===== config.mk =====
export PLATFORM = asap7
export DESIGN_NAME = axis_packet_validator
export DESIGN_NICKNAME = d
export VERILOG_FILES = /design/src/rtl/axis_pkg.sv /design/src/rtl/axis_register.sv /design/src/rtl/axis_packet_validator.sv
export SDC_FILE = /design/constraint.sdc
export NUM_CORES = 1
export LEC_CHECK = 0
export ABC_AREA = 1
export BUFFER_PORTS_ARGS = -buffer_cell BUFx2_ASAP7_75t_R
export CAP_MARGIN = 20
export CORE_MARGIN = 1
export CORE_UTILIZATION = 45
export CORNER = BC
export CTS_BUF_LIST = BUFx8_ASAP7_75t_R
export CTS_CLUSTER_DIAMETER = 30
export DETAILED_ROUTE_END_ITERATION = 8
export HOLD_SLACK_MARGIN = 10.0
export PLACE_DENSITY = 0.66
export SETUP_SLACK_MARGIN = 2.0
export SLEW_MARGIN = 20
export SYNTH_ARGS = -nofsm -noshare
export SYNTH_HDL_FRONTEND = slang
export SYNTH_SLANG_ARGS = --single-unit

===== constraint.sdc =====
# times in ps, capacitances in fF
create_clock -name clk -period 345 [get_ports clk]
set_clock_uncertainty 5 [all_clocks]
set_input_delay 103.5 -clock clk [delete_from_list [all_inputs] [get_ports clk]]
set_output_delay 103.5 -clock clk [all_outputs]
set_load 10 [all_outputs]

===== src/rtl/axis_pkg.sv =====
// Shared types and helpers for the AXI-Stream packet validator.
package axis_pkg;

  typedef enum logic [1:0] {
    IDLE    = 2'd0,
    IN_PKT  = 2'd1,
    DISCARD = 2'd2
  } state_t;

  localparam int STAT_W = 16;

  // Event counters stick at all-ones instead of wrapping.
  function automatic logic [STAT_W-1:0] sat_inc(input logic [STAT_W-1:0] v);
    return (v == {STAT_W{1'b1}}) ? v : v + STAT_W'(1);
  endfunction

endpackage


===== src/rtl/axis_register.sv =====
// 1-deep output register with a skid slot: full throughput, registered ready.
module axis_register #(
  parameter int W = 8
) (
  input  logic         clk,
  input  logic         aresetn,
  input  logic         in_valid,
  output logic         in_ready,
  input  logic [W-1:0] in_data,
  output logic         out_valid,
  input  logic         out_ready,
  output logic [W-1:0] out_data
);

  logic         live;
  logic         skid_vld;
  logic [W-1:0] skid_data;
  logic         in_fire;

  // live keeps ready low while in reset and for the release edge.
  assign in_ready = live && !skid_vld;
  assign in_fire  = in_valid && in_ready;

  always_ff @(posedge clk or negedge aresetn) begin
    if (!aresetn) begin
      live      <= 1'b0;
      skid_vld  <= 1'b0;
      skid_data <= '0;
      out_valid <= 1'b0;
      out_data  <= '0;
    end else begin
      live <= 1'b1;
      if (out_ready || !out_valid) begin
        if (skid_vld) begin
          out_valid <= 1'b1;
          out_data  <= skid_data;
          skid_vld  <= 1'b0;
        end else begin
          out_valid <= in_fire;
          if (in_fire) out_data <= in_data;
        end
      end else if (in_fire) begin
        skid_vld  <= 1'b1;
        skid_data <= in_data;
      end
    end
  end

endmodule


===== src/rtl/axis_packet_validator.sv =====
// Checks packet length on an AXI-Stream: flags runts, truncates oversize packets.
module axis_packet_validator
  import axis_pkg::*;
#(
  parameter int AXIS_BYTES     = 1,
  parameter int AXIS_USER_BITS = 1,
  parameter int MIN_BEATS      = 4,
  parameter int MAX_BEATS      = 1500
) (
  input  logic                      clk,
  input  logic                      aresetn,
  output logic                      axis_i_tready,
  input  logic                      axis_i_tvalid,
  input  logic                      axis_i_tlast,
  input  logic [AXIS_BYTES*8-1:0]   axis_i_tdata,
  input  logic [AXIS_USER_BITS-1:0] axis_i_tuser,
  input  logic                      axis_o_tready,
  output logic                      axis_o_tvalid,
  output logic                      axis_o_tlast,
  output logic [AXIS_BYTES*8-1:0]   axis_o_tdata,
  output logic [AXIS_USER_BITS-1:0] axis_o_tuser,
  output logic                      axis_o_error,
  output logic [15:0]               runt_count,
  output logic [15:0]               oversize_count
);

  localparam int CW = $clog2(MAX_BEATS + 2);
  localparam int DW = AXIS_BYTES * 8;
  localparam int PW = DW + AXIS_USER_BITS + 2;

  state_t          state_q, state_d;
  logic [CW-1:0]   cnt_q, cnt_d, beat_num;
  logic            reg_in_valid, reg_in_ready;
  logic            fire, runt, oversize;
  logic [PW-1:0]   in_pl, out_pl;
  logic [15:0]     runt_q, ovs_q;

  assign axis_i_tready = (state_q == DISCARD) ? 1'b1 : reg_in_ready;
  assign fire          = axis_i_tvalid && axis_i_tready;
  assign beat_num      = cnt_q + CW'(1);
  assign runt          = (state_q != DISCARD) && axis_i_tlast && (beat_num < CW'(MIN_BEATS));
  assign oversize      = (state_q == IN_PKT) && (beat_num == CW'(MAX_BEATS + 1));

  // Discarded beats never reach the output register.
  assign reg_in_valid = axis_i_tvalid && (state_q != DISCARD);
  assign in_pl        = {axis_i_tdata, axis_i_tuser, axis_i_tlast || oversize, runt || oversize};

  always_ff @(posedge clk or negedge aresetn) begin
    if (!aresetn) begin
      state_q <= IDLE;
      cnt_q   <= '0;
    end else begin
      state_q <= state_d;
      cnt_q   <= cnt_d;
    end
  end

  always_comb begin
    state_d = state_q;
    cnt_d   = cnt_q;
    if (fire) begin
      unique case (state_q)
        IDLE: begin
          state_d = axis_i_tlast ? IDLE : IN_PKT;
          cnt_d   = axis_i_tlast ? '0 : beat_num;
        end
        IN_PKT: begin
          if (oversize) begin
            state_d = axis_i_tlast ? IDLE : DISCARD;
            cnt_d   = '0;
          end else if (axis_i_tlast) begin
            state_d = IDLE;
            cnt_d   = '0;
          end else begin
            cnt_d = beat_num;
          end
        end
        DISCARD: begin
          if (axis_i_tlast) state_d = IDLE;
          cnt_d = '0;
        end
        default: begin
          state_d = IDLE;
          cnt_d   = '0;
        end
      endcase
    end
  end

  always_ff @(posedge clk or negedge aresetn) begin
    if (!aresetn) begin
      runt_q <= '0;
      ovs_q  <= '0;
    end else if (fire && state_q != DISCARD) begin
      if (runt)     runt_q <= sat_inc(runt_q);
      if (oversize) ovs_q  <= sat_inc(ovs_q);
    end
  end

  assign runt_count     = runt_q;
  assign oversize_count = ovs_q;

  axis_register #(.W(PW)) u_out (
    .clk       (clk),
    .aresetn   (aresetn),
    .in_valid  (reg_in_valid),
    .in_ready  (reg_in_ready),
    .in_data   (in_pl),
    .out_valid (axis_o_tvalid),
    .out_ready (axis_o_tready),
    .out_data  (out_pl)
  );

  assign {axis_o_tdata, axis_o_tuser, axis_o_tlast, axis_o_error} = out_pl;

endmodule

---- Word-level counts from Yosys, hierarchy flattened ----
Index checks and enable logic that the tools add are counted.
storage, ports and cells
  register bits after elaboration ......... 70
cells by class
  add/subtract/negate cells ............... 3
  order comparisons ....................... 1
  eq/ne operators ......................... 6
  mux-type cells .......................... 14
  bitwise operators ....................... 3
  reduce and logical (&&, ||, !) cells .... 20
operators with widths
  kind                     count
  $mux W11                 4
  $add A16 B1 Y16 const B  2
  $eq A16 B16 Y1 const B   2
  $pmux W11 S2             1
  $add A11 B1 Y11 const B  1
  $eq A11 B11 Y1 const B   1
  $lt A11 B3 Y1 const B    1
  $logic_and A1 B1 Y1      8
  $mux W2                  3
  $pmux W2 S3              1
  $reduce_and A3 Y1        2
  $mux W1                  5
  $reduce_and A2 Y1        2
  $reduce_bool A2 Y1       2
  $logic_or A1 B1 Y1       3
  $not A1 Y1               3
  $eq A2 B1 Y1 const B     1
  $eq A2 B2 Y1 const B     1
  $logic_not A1 Y1         2
  $logic_not A2 Y1         1
  $ne A2 B2 Y1 const B     1

---- Longest topological paths before layout ----
Gate-level depths: netlist of the first run.
  depth in word-level cells ............... 6
  gate-level depth with buffers ........... 13

---- By module ----
From an unflattened synthesis of the first run, not the netlist that was laid out.
unflattened totals
  cells, all modules ...................... 514
  area total of the unflattened synthesis .. 75.145 um2
modules (own cells, without submodules)
  module                 times used  cells each  area an instance (um2)  sequential area each (um2)
  axis_packet_validator  1           365         54.019                  17.059
  axis_register          1           149         21.126                  9.477

---- Least setup slack after synthesis of the first run ----
No wires, ideal clock.
  kind .................................... register -> register
  start ................................... reg ovs_q[4], in the netlist oversize_count[4]
  end ..................................... reg ovs_q[10], in the netlist oversize_count[10]
  library setup time ...................... 15.0 ps
  arrival time ............................ 270.5 ps
  data required time ...................... 325.0 ps
  slack ................................... 54.4 ps
  cell stages (with the launch flop) ...... 14
  path buffers ............................ 2
  clock period less this slack ............ 290.6 ps
  cells stage by stage .................... DFFASRHQNx1 > INVx1 > NAND2x1 > NOR3x1 > NAND2x2 > NOR2x1 > NAND2x1 > NOR2x1 > AND2x2 > BUFx6f > INVx5 > BUFx6f > AOI21x1 > NOR2x1
on the way
  word-level cells in the longest chain between the ends .. 3
RTL lines
  what                                                     line                         source
  start, declared                                          axis_packet_validator.sv:36  logic [15:0] runt_q, ovs_q;
  start signal, assigned                                   axis_packet_validator.sv:96  if (oversize) ovs_q <= sat_inc(ovs_q);
  branches (longest 3 deep; another with $add A16 B1 Y16)  --
Several ways; the timed one is not identified.
A chain may end at the register's enable or synchronous reset.

---- Worst setup path after layout of the first run ----
  start ................................... reg cnt_q[1]
  end ..................................... reg runt_q[7], in the netlist runt_count[7]
on the way
  word-level cells in the longest chain between the ends .. 4
RTL lines
  what                                line                         source
  start, declared                     axis_packet_validator.sv:32  logic [CW-1:0] cnt_q, cnt_d, beat_num;
  start signal, assigned              axis_packet_validator.sv:54  cnt_q <= cnt_d;
  $add A11 B1 Y11                     axis_packet_validator.sv:40  assign beat_num = cnt_q + CW'(1);
  $lt A11 B3 Y1                       axis_packet_validator.sv:41  assign runt = (state_q != DISCARD) && axis_i_tlast && (beat_num < CW'(MIN_BEATS));
  $logic_and A1 B1 Y1                 axis_packet_validator.sv:41
  $reduce_and A3 Y1 (no source line)  --
  end signal, assigned                axis_packet_validator.sv:95  if (runt) runt_q <= sat_inc(runt_q);
  end, declared                       axis_packet_validator.sv:36
No other way between the ends.

==> results of run 1 <==
[kinds of logic after synthesis]
group	Yosys count	synth area share [%]
AND/OR/NAND/NOR	204	34.1
buffers and inverters	91	7.14
XOR/XNOR	32	7.48
other	1	0.0636
AO/OA/AOI/OAI	82	12.6
flip-flops	70	38.6
[power breakdown]
part | internal [W] | switching [W]
combinational | 0.000117 | 0.000209
clock | 0.000127 | 0.000123
sequential | 0.000297 | 0.0000502
total | 0.000541 | 0.000382
[flip-flops by register name, summed over array words and instances (netlist names)]
register	flops
runt_count	16
cnt_q	11
oversize_count	16
u_out.live	1
u_out.skid_data	11
u_out.out_valid	1
u_out.skid_vld	1
state_q	2
u_out.out_data	11
[synth_stat cells, drive strengths merged]
cell type	number
DFFASRHQN	70
OA21	3
NOR2	76
NOR3	14
AND2	8
OR2	2
AND3	2
AO21	38
AO22	1
XOR2	31
OR4	2
OAI21	17
INV	76
TIEHI	1
OAI22	9
NAND2	63
XNOR2	1
AOI21	14
NAND3	35
AND4	2
BUF	15
[path summary, 6_finish.rpt]
| kind | from | end | slack [ps] | cells after the start |
|---|---|---|---|---|
| worst max-delay path | cnt_q[1] | runt_count[7] | 52 | 11 |
| max in group asynchronous | aresetn | u_out.skid_data[1] | 203 | 2 |
| worst max register to register | cnt_q[1] | runt_count[7] | 52 | 11 |
| worst min-delay path | u_out.skid_data[0] | u_out.skid_data[0] | 34 | 1 |
| min in group asynchronous | aresetn | runt_count[5] | 70 | 1 |
| worst min register to register | u_out.skid_data[0] | u_out.skid_data[0] | 34 | 1 |
[layout by cell type, fill, tap and decap left out]
master	count
AO21x1	38
NAND3x2	2
INVx4	1
AOI21x1	14
INVx2	4
BUFx6f	2
NAND2x1	38
OR2x2	2
TIEHIx1	71
OAI21x1	17
INVx3	2
NOR3x1	14
AND4x1	2
NAND3x1	33
NOR2x2	5
OAI22x1	9
NAND2x2	25
INVx1	74
XOR2x2	30
AND2x2	8
XNOR2x2	1
AND3x1	2
XOR2x1	1
AO22x1	1
INVx5	2
OA21x2	3
BUFx3	6
NOR2x1	71
BUFx8	9
DFFASRHQNx1	70
OR4x1	2
BUFx2	58
[per-layer routing]
layer | GRT usage (%) | up-vias | part of all wire, %
M1 | - | 1691 | -
M2 | 16.2 | 2495 | 41
M3 | 14.6 | 142 | 50
M4 | 1.87 | 50 | 5.2
M5 | 3.13 | 0 | 3.7
M6 | 0 | 0 | 0
M7 | 0 | - | 0
[per-stage QoR]
step / utilization [%] / total power [W] / instances / hold WS (ps)
after floorplan: - / 0.000622 / 550 / 31.6
after global placement: 52.2 / 0.000674 / 691 / 32.8
after detailed placement: 52.2 / 0.000679 / 691 / 33.6
after CTS: 53.6 / 0.000930 / 707 / 33.8
after global routing: 53.6 / 0.000955 / 707 / 35.8
final: 53.6 / 0.000923 / 707 / 33.5
[final cells by class]
type / instances / area (sq um)
tie: 71 / 3.11
multi-input combinational: 318 / 37.3
fill: 779 / 69.5
clock buffer: 9 / 1.57
clock inverter: 7 / 0.496
tap: 90 / 2.62
sequential: 70 / 26.5
timing repair buffer: 66 / 5.04
inverter: 76 / 3.41
==> results.yml, run 1 <==
logic_synthesis:
  yosysSeqAreaShare_pct: 38.6
  synth.area.top_cells: "DFFASRHQNx1 (39%), NOR2x1 (9.0%), NAND3x1 (7.7%), XOR2x2 (7.0%), NAND2x2 (5.3%)"
  yosys_warnings: 1
  postSynthCellCount: 480
  synth_cell_types: 31
  synth_top_area_share_pct: 38.6
  yosysTopAreaCell: "DFFASRHQNx1"
  ys_ff_latch: 70
  avgSynthCellArea_sq_um: 0.143
  synth_area_sq_um: 68.8
grt:
  grt_first_pass_wirelength_microns: 1960
  grt_max_degree: 34
  grtUsageTotal_pct: 7.31
  grt_overflow: 0
  grt_pass1_vias: 4221
routing:
  drtIter0Drc: 96
  ant_nets: 0
  dr.pass1.iters: 2
  vias_per_cell: 6.19
  wl_per_cell_microns: 1.65
  m2_length_microns: 476
  num_vias: 4378
  m4_length_microns: 61
  dr_wl_m3_microns: 586
  drc: 0
  wl_microns: 1170
floorplan:
  die_x_microns: 14.4
  die_h_microns: 14.4
  die_area_sq_um: 206
  core_sq_um: 150
  floorplan.initialDensity_pct: 46.0
  io_pins: 59
  num_rows: 45
place:
  dpl_worst_slack_ps: 42.1
  dpl-instance-area_sq_um: 78.0
  gp_congestion: 0.515
  numPortBuffers: 58
  hpwl_microns: 868
sta:
  maxSlewViolCount: 0
  post-route-min-period_ps: 293
  fmax_mhz: 3420
  post-route-period-util_pct: 84.8
  hold_violations: 0
  worstMarginPinSlew_ps: 101
  finalSetupViolations: 0
  relSlewSlack_pct: 68.5
  tns_ps: 0
  rsz0062_at_grt: "no"
  timing.final.ws_setup_ps: 52.4
worst_setup_path:
  start_kind: "flop"
  worstPathMaxFanout: 9
  cp_num_buf_inv: 1
  cp.required_ps: 367
  critPathMostFrequentCell: "NAND2x2"
  crit_family: "simple AND/OR/NAND/NOR gates"
  cp_slowest_stage_delay_ps: 56
  crit_chain: "NOR2x2 > NAND3x2 > XOR2x2 > NAND2x1 > NOR2x1 > NAND3x2 > NOR2x2 > NAND2x2 > BUFx6f > NAND2x2 > NAND2x2"
  worst_setup_path_end_kind: "flop"
  slowest_stage: "DFFASRHQNx1"
  path_class: "flop to flop"
  cp.arrival_ps: 315
cts:
  cts_setup_buffers: 0
  postCtsResizedCells: 0
  cts_root_buf: "BUFx8"
  cts_tree: "built"
  clk_pin_slew_ps: 13
  cts_buffers: 9
  clock_latency_ps: 42
  cts_sinks: 70
  hold_buffers: 0
  clock_tree.buffer_depth: 2
  htreeDepth: 3
final_layout:
  drive_above_1_share_pct: 25.9
  area_growth_pct: 16.4
  nNetsFinal: 626
  fin_area_sq_um: 80.1
  num_antenna_cells: 0
status:
  run_status: "completed"
run:
  maxCapViolations: 0
worst_hold_path:
  hold_path.class: "flop to flop"
power_and_ir_drop:
  leakage_nw: 40.1
  ir_worst_vdd_v: 0.00289
  power_density_nw_per_um2: 11500
Power figures use the tool's default switching activity.
==> run 2: changes to the inputs <==
ABC_AREA = 0   (was 1)
PLACE_DENSITY = 0.69   (was 0.66)
clock period = 234 ps   (was 345 ps; I/O delays follow)
==> results.yml, run 2 <==
status:
  run_status: "finished with violations"
  violations: "negative setup slack"
worst_setup_path:
  path_class: "flop to flop"
  cp.arrival_ps: 288
  reg2reg_slack_ps: -32
  worst_setup_path_end_kind: "flop"
  crit_chain: "BUFx3 > BUFx6f > INVx2 > OR4x1 > OR4x2 > OR5x2 > OR3x4 > XNOR2x2"
  worstPathMaxFanout: 8
  crit_family: "simple AND/OR/NAND/NOR gates"
  cp.required_ps: 255
  slowest_stage: "OR5x2"
  cp_num_buf_inv: 3
  cp_slowest_stage_delay_ps: 49
  start_kind: "flop"
sta:
  post-route-min-period_ps: 266
  hold_slack_ps: 34.3
  relSlewSlack_pct: 72.8
  worstMarginPinSlew_ps: 87.0
  maxSlewViolCount: 0
  hold_violations: 0
  fmax_mhz: 3750
  post-route-period-util_pct: 114
  timing.final.ws_setup_ps: -32.3
  tns_ps: -683
  rsz0062_at_grt: "yes"
  finalSetupViolations: 30
logic_synthesis:
  yosysSeqAreaShare_pct: 47.6
  synth_top_area_share_pct: 47.6
  synth.area.top_cells: "DFFASRHQNx1 (48%), XNOR2x2 (5.2%), INVx1 (5.1%), NAND2x1 (4.6%), AOI21x1 (2.9%)"
  async_reset_ff_share_pct: 100
  postSynthCellCount: 374
  ys_ff_latch: 70
  synthFlopType: "DFFASRHQNx1"
  yosysTopAreaCell: "DFFASRHQNx1"
  avgSynthCellArea_sq_um: 0.149
  synth_area_sq_um: 55.7
  yosysMostFrequentCell: "DFFASRHQNx1"
  synth_common_cells: "DFFASRHQNx1 (70), INVx1 (65), NAND2x1 (29)"
  yosys_warnings: 1
  synth_cell_types: 39
grt:
  grt_max_degree: 26
  grtUsageTotal_pct: 7.72
  grt_first_pass_wirelength_microns: 1770
  grt_pass1_vias: 3864
  grt_overflow: 0
floorplan:
  die_h_microns: 13.1
  io_pins: 59
  num_rows: 40
  die_x_microns: 13.1
  floorplan.initialDensity_pct: 46.6
  core_sq_um: 120
  die_area_sq_um: 172
routing:
  drc: 0
  drtIter0Drc: 79
  vias_per_cell: 6.22
  dr.pass1.iters: 4
  ant_nets: 0
  wl_microns: 1070
  wl_per_cell_microns: 1.62
  num_vias: 4109
final_layout:
  final_cell_count_no_fill: 661
  nNetsFinal: 590
  mostFrequentLayoutCell: "TIEHIx1"
  area.sequential_sq_um: 26.5
  fill_cells: 643
  area_growth_pct: 33.0
  layout_common_cells: "TIEHIx1 (71), DFFASRHQNx1 (70), BUFx3 (70), INVx1 (64), BUFx2 (57)"
  fin_area_sq_um: 74.1
  multi_input_area_sq_um: 25.5
  num_antenna_cells: 0
  drive_above_1_share_pct: 39.9
cts:
  cts_tree: "built"
  clock_latency_ps: 40
  cts_root_buf: "BUFx8"
  cts_buffers: 9
  htreeDepth: 3
  cts_sinks: 70
  clock_tree.buffer_depth: 2
  clk_pin_slew_ps: 12
power_and_ir_drop:
  power_density_nw_per_um2: 19900
  clkPwrFrac_pct: 27.3
  p_sw_w: 0.000555
  swShare_pct: 37.7
  power.internal_w: 0.000919
  p_seq_share_pct: 34.8
  leakage_nw: 43.5
  ir_worst_vdd_v: 0.0148
  combPwrFrac_pct: 37.9
place:
  gp_congestion: 0.524
  dpl-instance-area_sq_um: 70.1
  hpwl_microns: 820
  dp_cells: 632
  numPortBuffers: 58
  dpl_worst_slack_ps: -35.2
run:
  maxCapViolations: 0
worst_hold_path:
  hold_path.class: "flop to flop"
-- run 2: cell types whose count changed after synthesis, moves of 11 or more --
| cell | before | now |
|---|---|---|
| OA211x2 | 0 | 11 |
| NAND3x1 | 33 | 1 |
| NAND2x2 | 25 | 0 |
| NOR2x1 | 71 | 11 |
| OA21x2 | 3 | 15 |
| AO21x1 | 38 | 12 |
| XOR2x2 | 30 | 0 |
| XNOR2x2 | 1 | 18 |
| OR3x1 | 0 | 18 |
| OR4x1 | 2 | 13 |
-- run 2: final cells by class --
| cell class | instances | share of cell area [%] |
|---|---|---|
| flip-flops and latches | 70 | 35.8 |
| multi-input cells | 224 | 34.4 |
| repair buffers | 135 | 15.4 |
| tie cells | 71 | 4.19 |
| inverters | 65 | 3.87 |
| well taps | 80 | 3.15 |
| clock buffers | 12 | 2.83 |
| clock inverters | 4 | 0.334 |
-- run 2: logic make-up after synthesis --
| group | after synthesis | synth area share (%) |
|---|---|---|
| buf+inv | 80 | 7.59 |
| flops | 70 | 47.6 |
| xor+xnor | 24 | 7.06 |
| compound gates | 77 | 16.2 |
| simple gates | 122 | 21.5 |
| other cells | 1 | 0.0785 |
-- run 2: final timing paths --
check	startpoint	to	depth (start not counted)
max	cnt_q[0]	oversize_count[10]	8
min	u_out.out_data[5]	u_out.out_data[5]	1
max reg2reg	cnt_q[0]	oversize_count[10]	8
min reg2reg	u_out.out_data[5]	u_out.out_data[5]	1
max in group asynchronous	aresetn	oversize_count[3]	2
min in group asynchronous	aresetn	u_out.skid_data[5]	1
-- run 2: through the flow --
| step | power (W) | util (%) |
|---|---|---|
| floorplan | 0.000916 | - |
| global placement | 0.00107 | 58.6 |
| detailed placement | 0.00107 | 58.6 |
| CTS | 0.00148 | 61.3 |
| global route | 0.00152 | 62.0 |
| finish | 0.00147 | 62.0 |
-- run 2: per-layer routing --
layer	global-route usage (%)	wire, microns
M3	14.7	522
M5	3.31	43
M4	2.15	77
M6	0	0
M7	0	0
M2	17.9	426
-- run 2: power by group through the flow --
stage / Combinational (W) / Clock, W / Sequential, W
after global routing: 0.000578 / 0.000420 / 0.000518
after detailed placement: 0.000550 / 0 / 0.000522
after CTS: 0.000558 / 0.000407 / 0.000514
after floorplan: 0.000384 / 0 / 0.000532
after global placement: 0.000546 / 0 / 0.000520
final: 0.000558 / 0.000402 / 0.000513
-- run 2: repair_timing --
action | CTS | global route
gates cloned | 0 | 1
hold buffers | 0 | 0
resized for setup | 6 | 7
endpoints found under the setup margin | 33 | 37
setup buffers | 8 | 5
pin swaps | 25 | 16
==> run 3: changes to the inputs <==
--- a/config.mk
+++ b/config.mk
@@ -6,8 +6,8 @@
 export NUM_CORES = 1
 export LEC_CHECK = 0
-export ABC_AREA = 0
+export ABC_AREA = 1
 export BUFFER_PORTS_ARGS = -buffer_cell BUFx2_ASAP7_75t_R
 export CAP_MARGIN = 20
-export CORE_MARGIN = 1
+export CORE_MARGIN = 1.2
 export CORE_UTILIZATION = 45
 export CORNER = BC
@@ -16,5 +16,5 @@
 export DETAILED_ROUTE_END_ITERATION = 8
 export HOLD_SLACK_MARGIN = 10.0
-export PLACE_DENSITY = 0.69
+export PLACE_DENSITY = 0.68
 export SETUP_SLACK_MARGIN = 2.0
 export SLEW_MARGIN = 20
--- a/constraint.sdc
+++ b/constraint.sdc
@@ -4,3 +4,3 @@
 set_input_delay 70.2 -clock clk [delete_from_list [all_inputs] [get_ports clk]]
 set_output_delay 70.2 -clock clk [all_outputs]
-set_load 10 [all_outputs]
+set_load 2 [all_outputs]
==> results.yml, run 3 (synthesis gave the netlist of run 1 again) <==
status:
  run_status: "finished with violations"
  violations: "negative setup slack"
worst_setup_path:
  cp-startpoint: "cnt_q[1]"
  worstPathMaxFanout: 6
  cp_slowest_stage_delay_ps: 48
  slowest_stage: "DFFASRHQNx1"
  crit_family: "simple AND/OR/NAND/NOR gates"
  cp.required_ps: 256
  crit_chain: "NOR2x2 > NAND2x2 > NOR2x2 > NAND2x2 > XOR2x1 > NOR2x2 > NAND3x2 > NOR2x2 > NAND2x2 > BUFx6f > NAND2x2 > NAND2x2"
  worst_setup_path_end_kind: "flop"
  path_class: "flop to flop"
  cp_num_cells: 12
  reg2reg_from: "cnt_q[1]"
  reg2reg_slack_ps: -21
  worstSetupEndpoint: "runt_count[12]"
  cp.arrival_ps: 277
  critPathMostFrequentCell: "NAND2x2"
  cp_num_buf_inv: 1
  timing.rr.end: "runt_count[12]"
  start_kind: "flop"
  ff2ff_path_depth: 12
worst_hold_path:
  hold_path.class: "flop to flop"
final_layout:
  fill_cells: 811
  num_antenna_cells: 0
  layout_common_cells: "INVx1 (71), TIEHIx1 (71), DFFASRHQNx1 (70), NOR2x1 (69), BUFx3 (65)"
  nNetsFinal: 698
  area_growth_pct: 29.7
  drive_above_1_share_pct: 36.7
routing:
  num_vias: 4665
  m2_length_microns: 493
  dr.pass1.iters: 4
  wl_microns: 1250
  vias_per_cell: 5.99
  dr_wl_m3_microns: 625
  m4_length_microns: 90
  ant_nets: 0
  drtIter0Drc: 59
  drc: 0
  wl_per_cell_microns: 1.61
power_and_ir_drop:
  p_sw_w: 0.000471
  ir_worst_vdd_v: 0.00562
  swShare_pct: 35.4
  power_density_nw_per_um2: 14900
  clkPwrFrac_pct: 29.3
  power_w: 0.00133
  combPwrFrac_pct: 33.2
  leakage_nw: 52.3
  power.internal_w: 0.000859
  p_seq_share_pct: 37.5
place:
  numPortBuffers: 58
  hpwl_microns: 953
  gp_congestion: 0.519
run:
  maxCapViolations: 0
grt:
  grt_busiest_layer: "M2"
  grt_overflow: 0
  grt_pass1_vias: 4551
  grt_max_degree: 46
  grt_first_pass_wirelength_microns: 2110
  grt_use_m3_pct: 15.3
  use_m2_pct: 16.8
  use_m4_pct: 1.80
  grtUsageTotal_pct: 7.50
floorplan:
  core_sq_um: 150
  die_h_microns: 14.8
  die_area_sq_um: 218
  num_rows: 45
  io_pins: 59
  die_x_microns: 14.8
  floorplan.initialDensity_pct: 46.0
sta:
  post-route-period-util_pct: 109
  rsz0062_at_grt: "yes"
  relSlewSlack_pct: 60.7
  tns_ps: -631
  timing.final.ws_setup_ps: -21.2
  maxSlewViolCount: 0
  fmax_mhz: 3920
  post-route-min-period_ps: 255
  worstMarginPinSlew_ps: 126
  finalSetupViolations: 48
  hold_violations: 0
cts:
  cts_sinks: 70
  cts_tree: "built"
  clock_latency_ps: 41
  clk_pin_slew_ps: 12
  cts_buffers: 9
  cts_root_buf: "BUFx8"
  htreeDepth: 3
  clock_tree.buffer_depth: 2
## run 3: power by group through the flow
| stage | combinational [W] | sequential, W | clock (W) |
|---|---|---|---|
| after floorplan | 0.000293 | 0.000511 | 0 |
| after global routing | 0.000465 | 0.000504 | 0.000406 |
| after CTS | 0.000437 | 0.000500 | 0.000391 |
| after global placement | 0.000422 | 0.000505 | 0 |
| final | 0.000441 | 0.000499 | 0.000389 |
| after detailed placement | 0.000426 | 0.000507 | 0 |
## run 3: worst min-delay path by stage
stage / start / end / slack, ps / depth (start not counted)
4_1_cts: u_out.skid_data[0] / u_out.skid_data[0] / 34 / 1
3_3_place_gp: u_out.skid_data[0] / u_out.skid_data[0] / 33 / 1
2_1_floorplan: u_out.skid_data[0] / u_out.skid_data[0] / 32 / 1
3_5_place_dp: u_out.skid_data[0] / u_out.skid_data[0] / 33 / 1
6_report: u_out.skid_data[0] / u_out.skid_data[0] / 33 / 1
5_1_grt: u_out.skid_data[0] / u_out.skid_data[0] / 34 / 1
## run 3: through the flow
stage	hold WS, ps	setup slack (ps)	util [%]	cells	cell area [sq um]
final	33.3	-21.2	59.6	779	89.2
after global routing	34.2	-30.8	59.6	779	89.2
after CTS	33.5	-21.3	59.0	776	88.2
after detailed placement	33.3	-19.5	56.5	755	84.5
after global placement	32.7	-14.3	56.5	755	84.5
after floorplan	31.6	-41.2	-	550	72.5
## run 3: what timing repair did
item	in CTS	in global routing
endpoints found under the setup margin	48	49
hold buffers	0	0
pin swaps	12	12
gates cloned	1	0
gates resized for setup	13	12
setup buffers	4	3
## run 3: per-layer routing
layer,share of wire [%],up-vias
M1,-,1827
M2,39,2607
M3,50,189
M4,7.2,42
M5,3.6,0
M6,0,0
M7,0,-
## run 3: worst register-to-register path, stage delays in order (launching register included)
cell and delay (ps):
DFFASRHQNx1 48, NOR2x2 24, NAND2x2 15, NOR2x2 15, NAND2x2 15, XOR2x1 23
NOR2x2 13, NAND3x2 15, NOR2x2 13, NAND2x2 16, BUFx6f 21, NAND2x2 10
NAND2x2 8
## run 3: layout make-up
cell class	instances	area, sq um	area share, %
inverters	76	3.48	3.91
repair buffers	138	12.3	13.8
tie cells	71	3.11	3.48
flip-flops and latches	70	26.5	29.7
multi-input cells	318	39.0	43.7
well taps	90	2.62	2.94
clock inverters	6	0.437	0.490
clock buffers	10	1.75	1.96
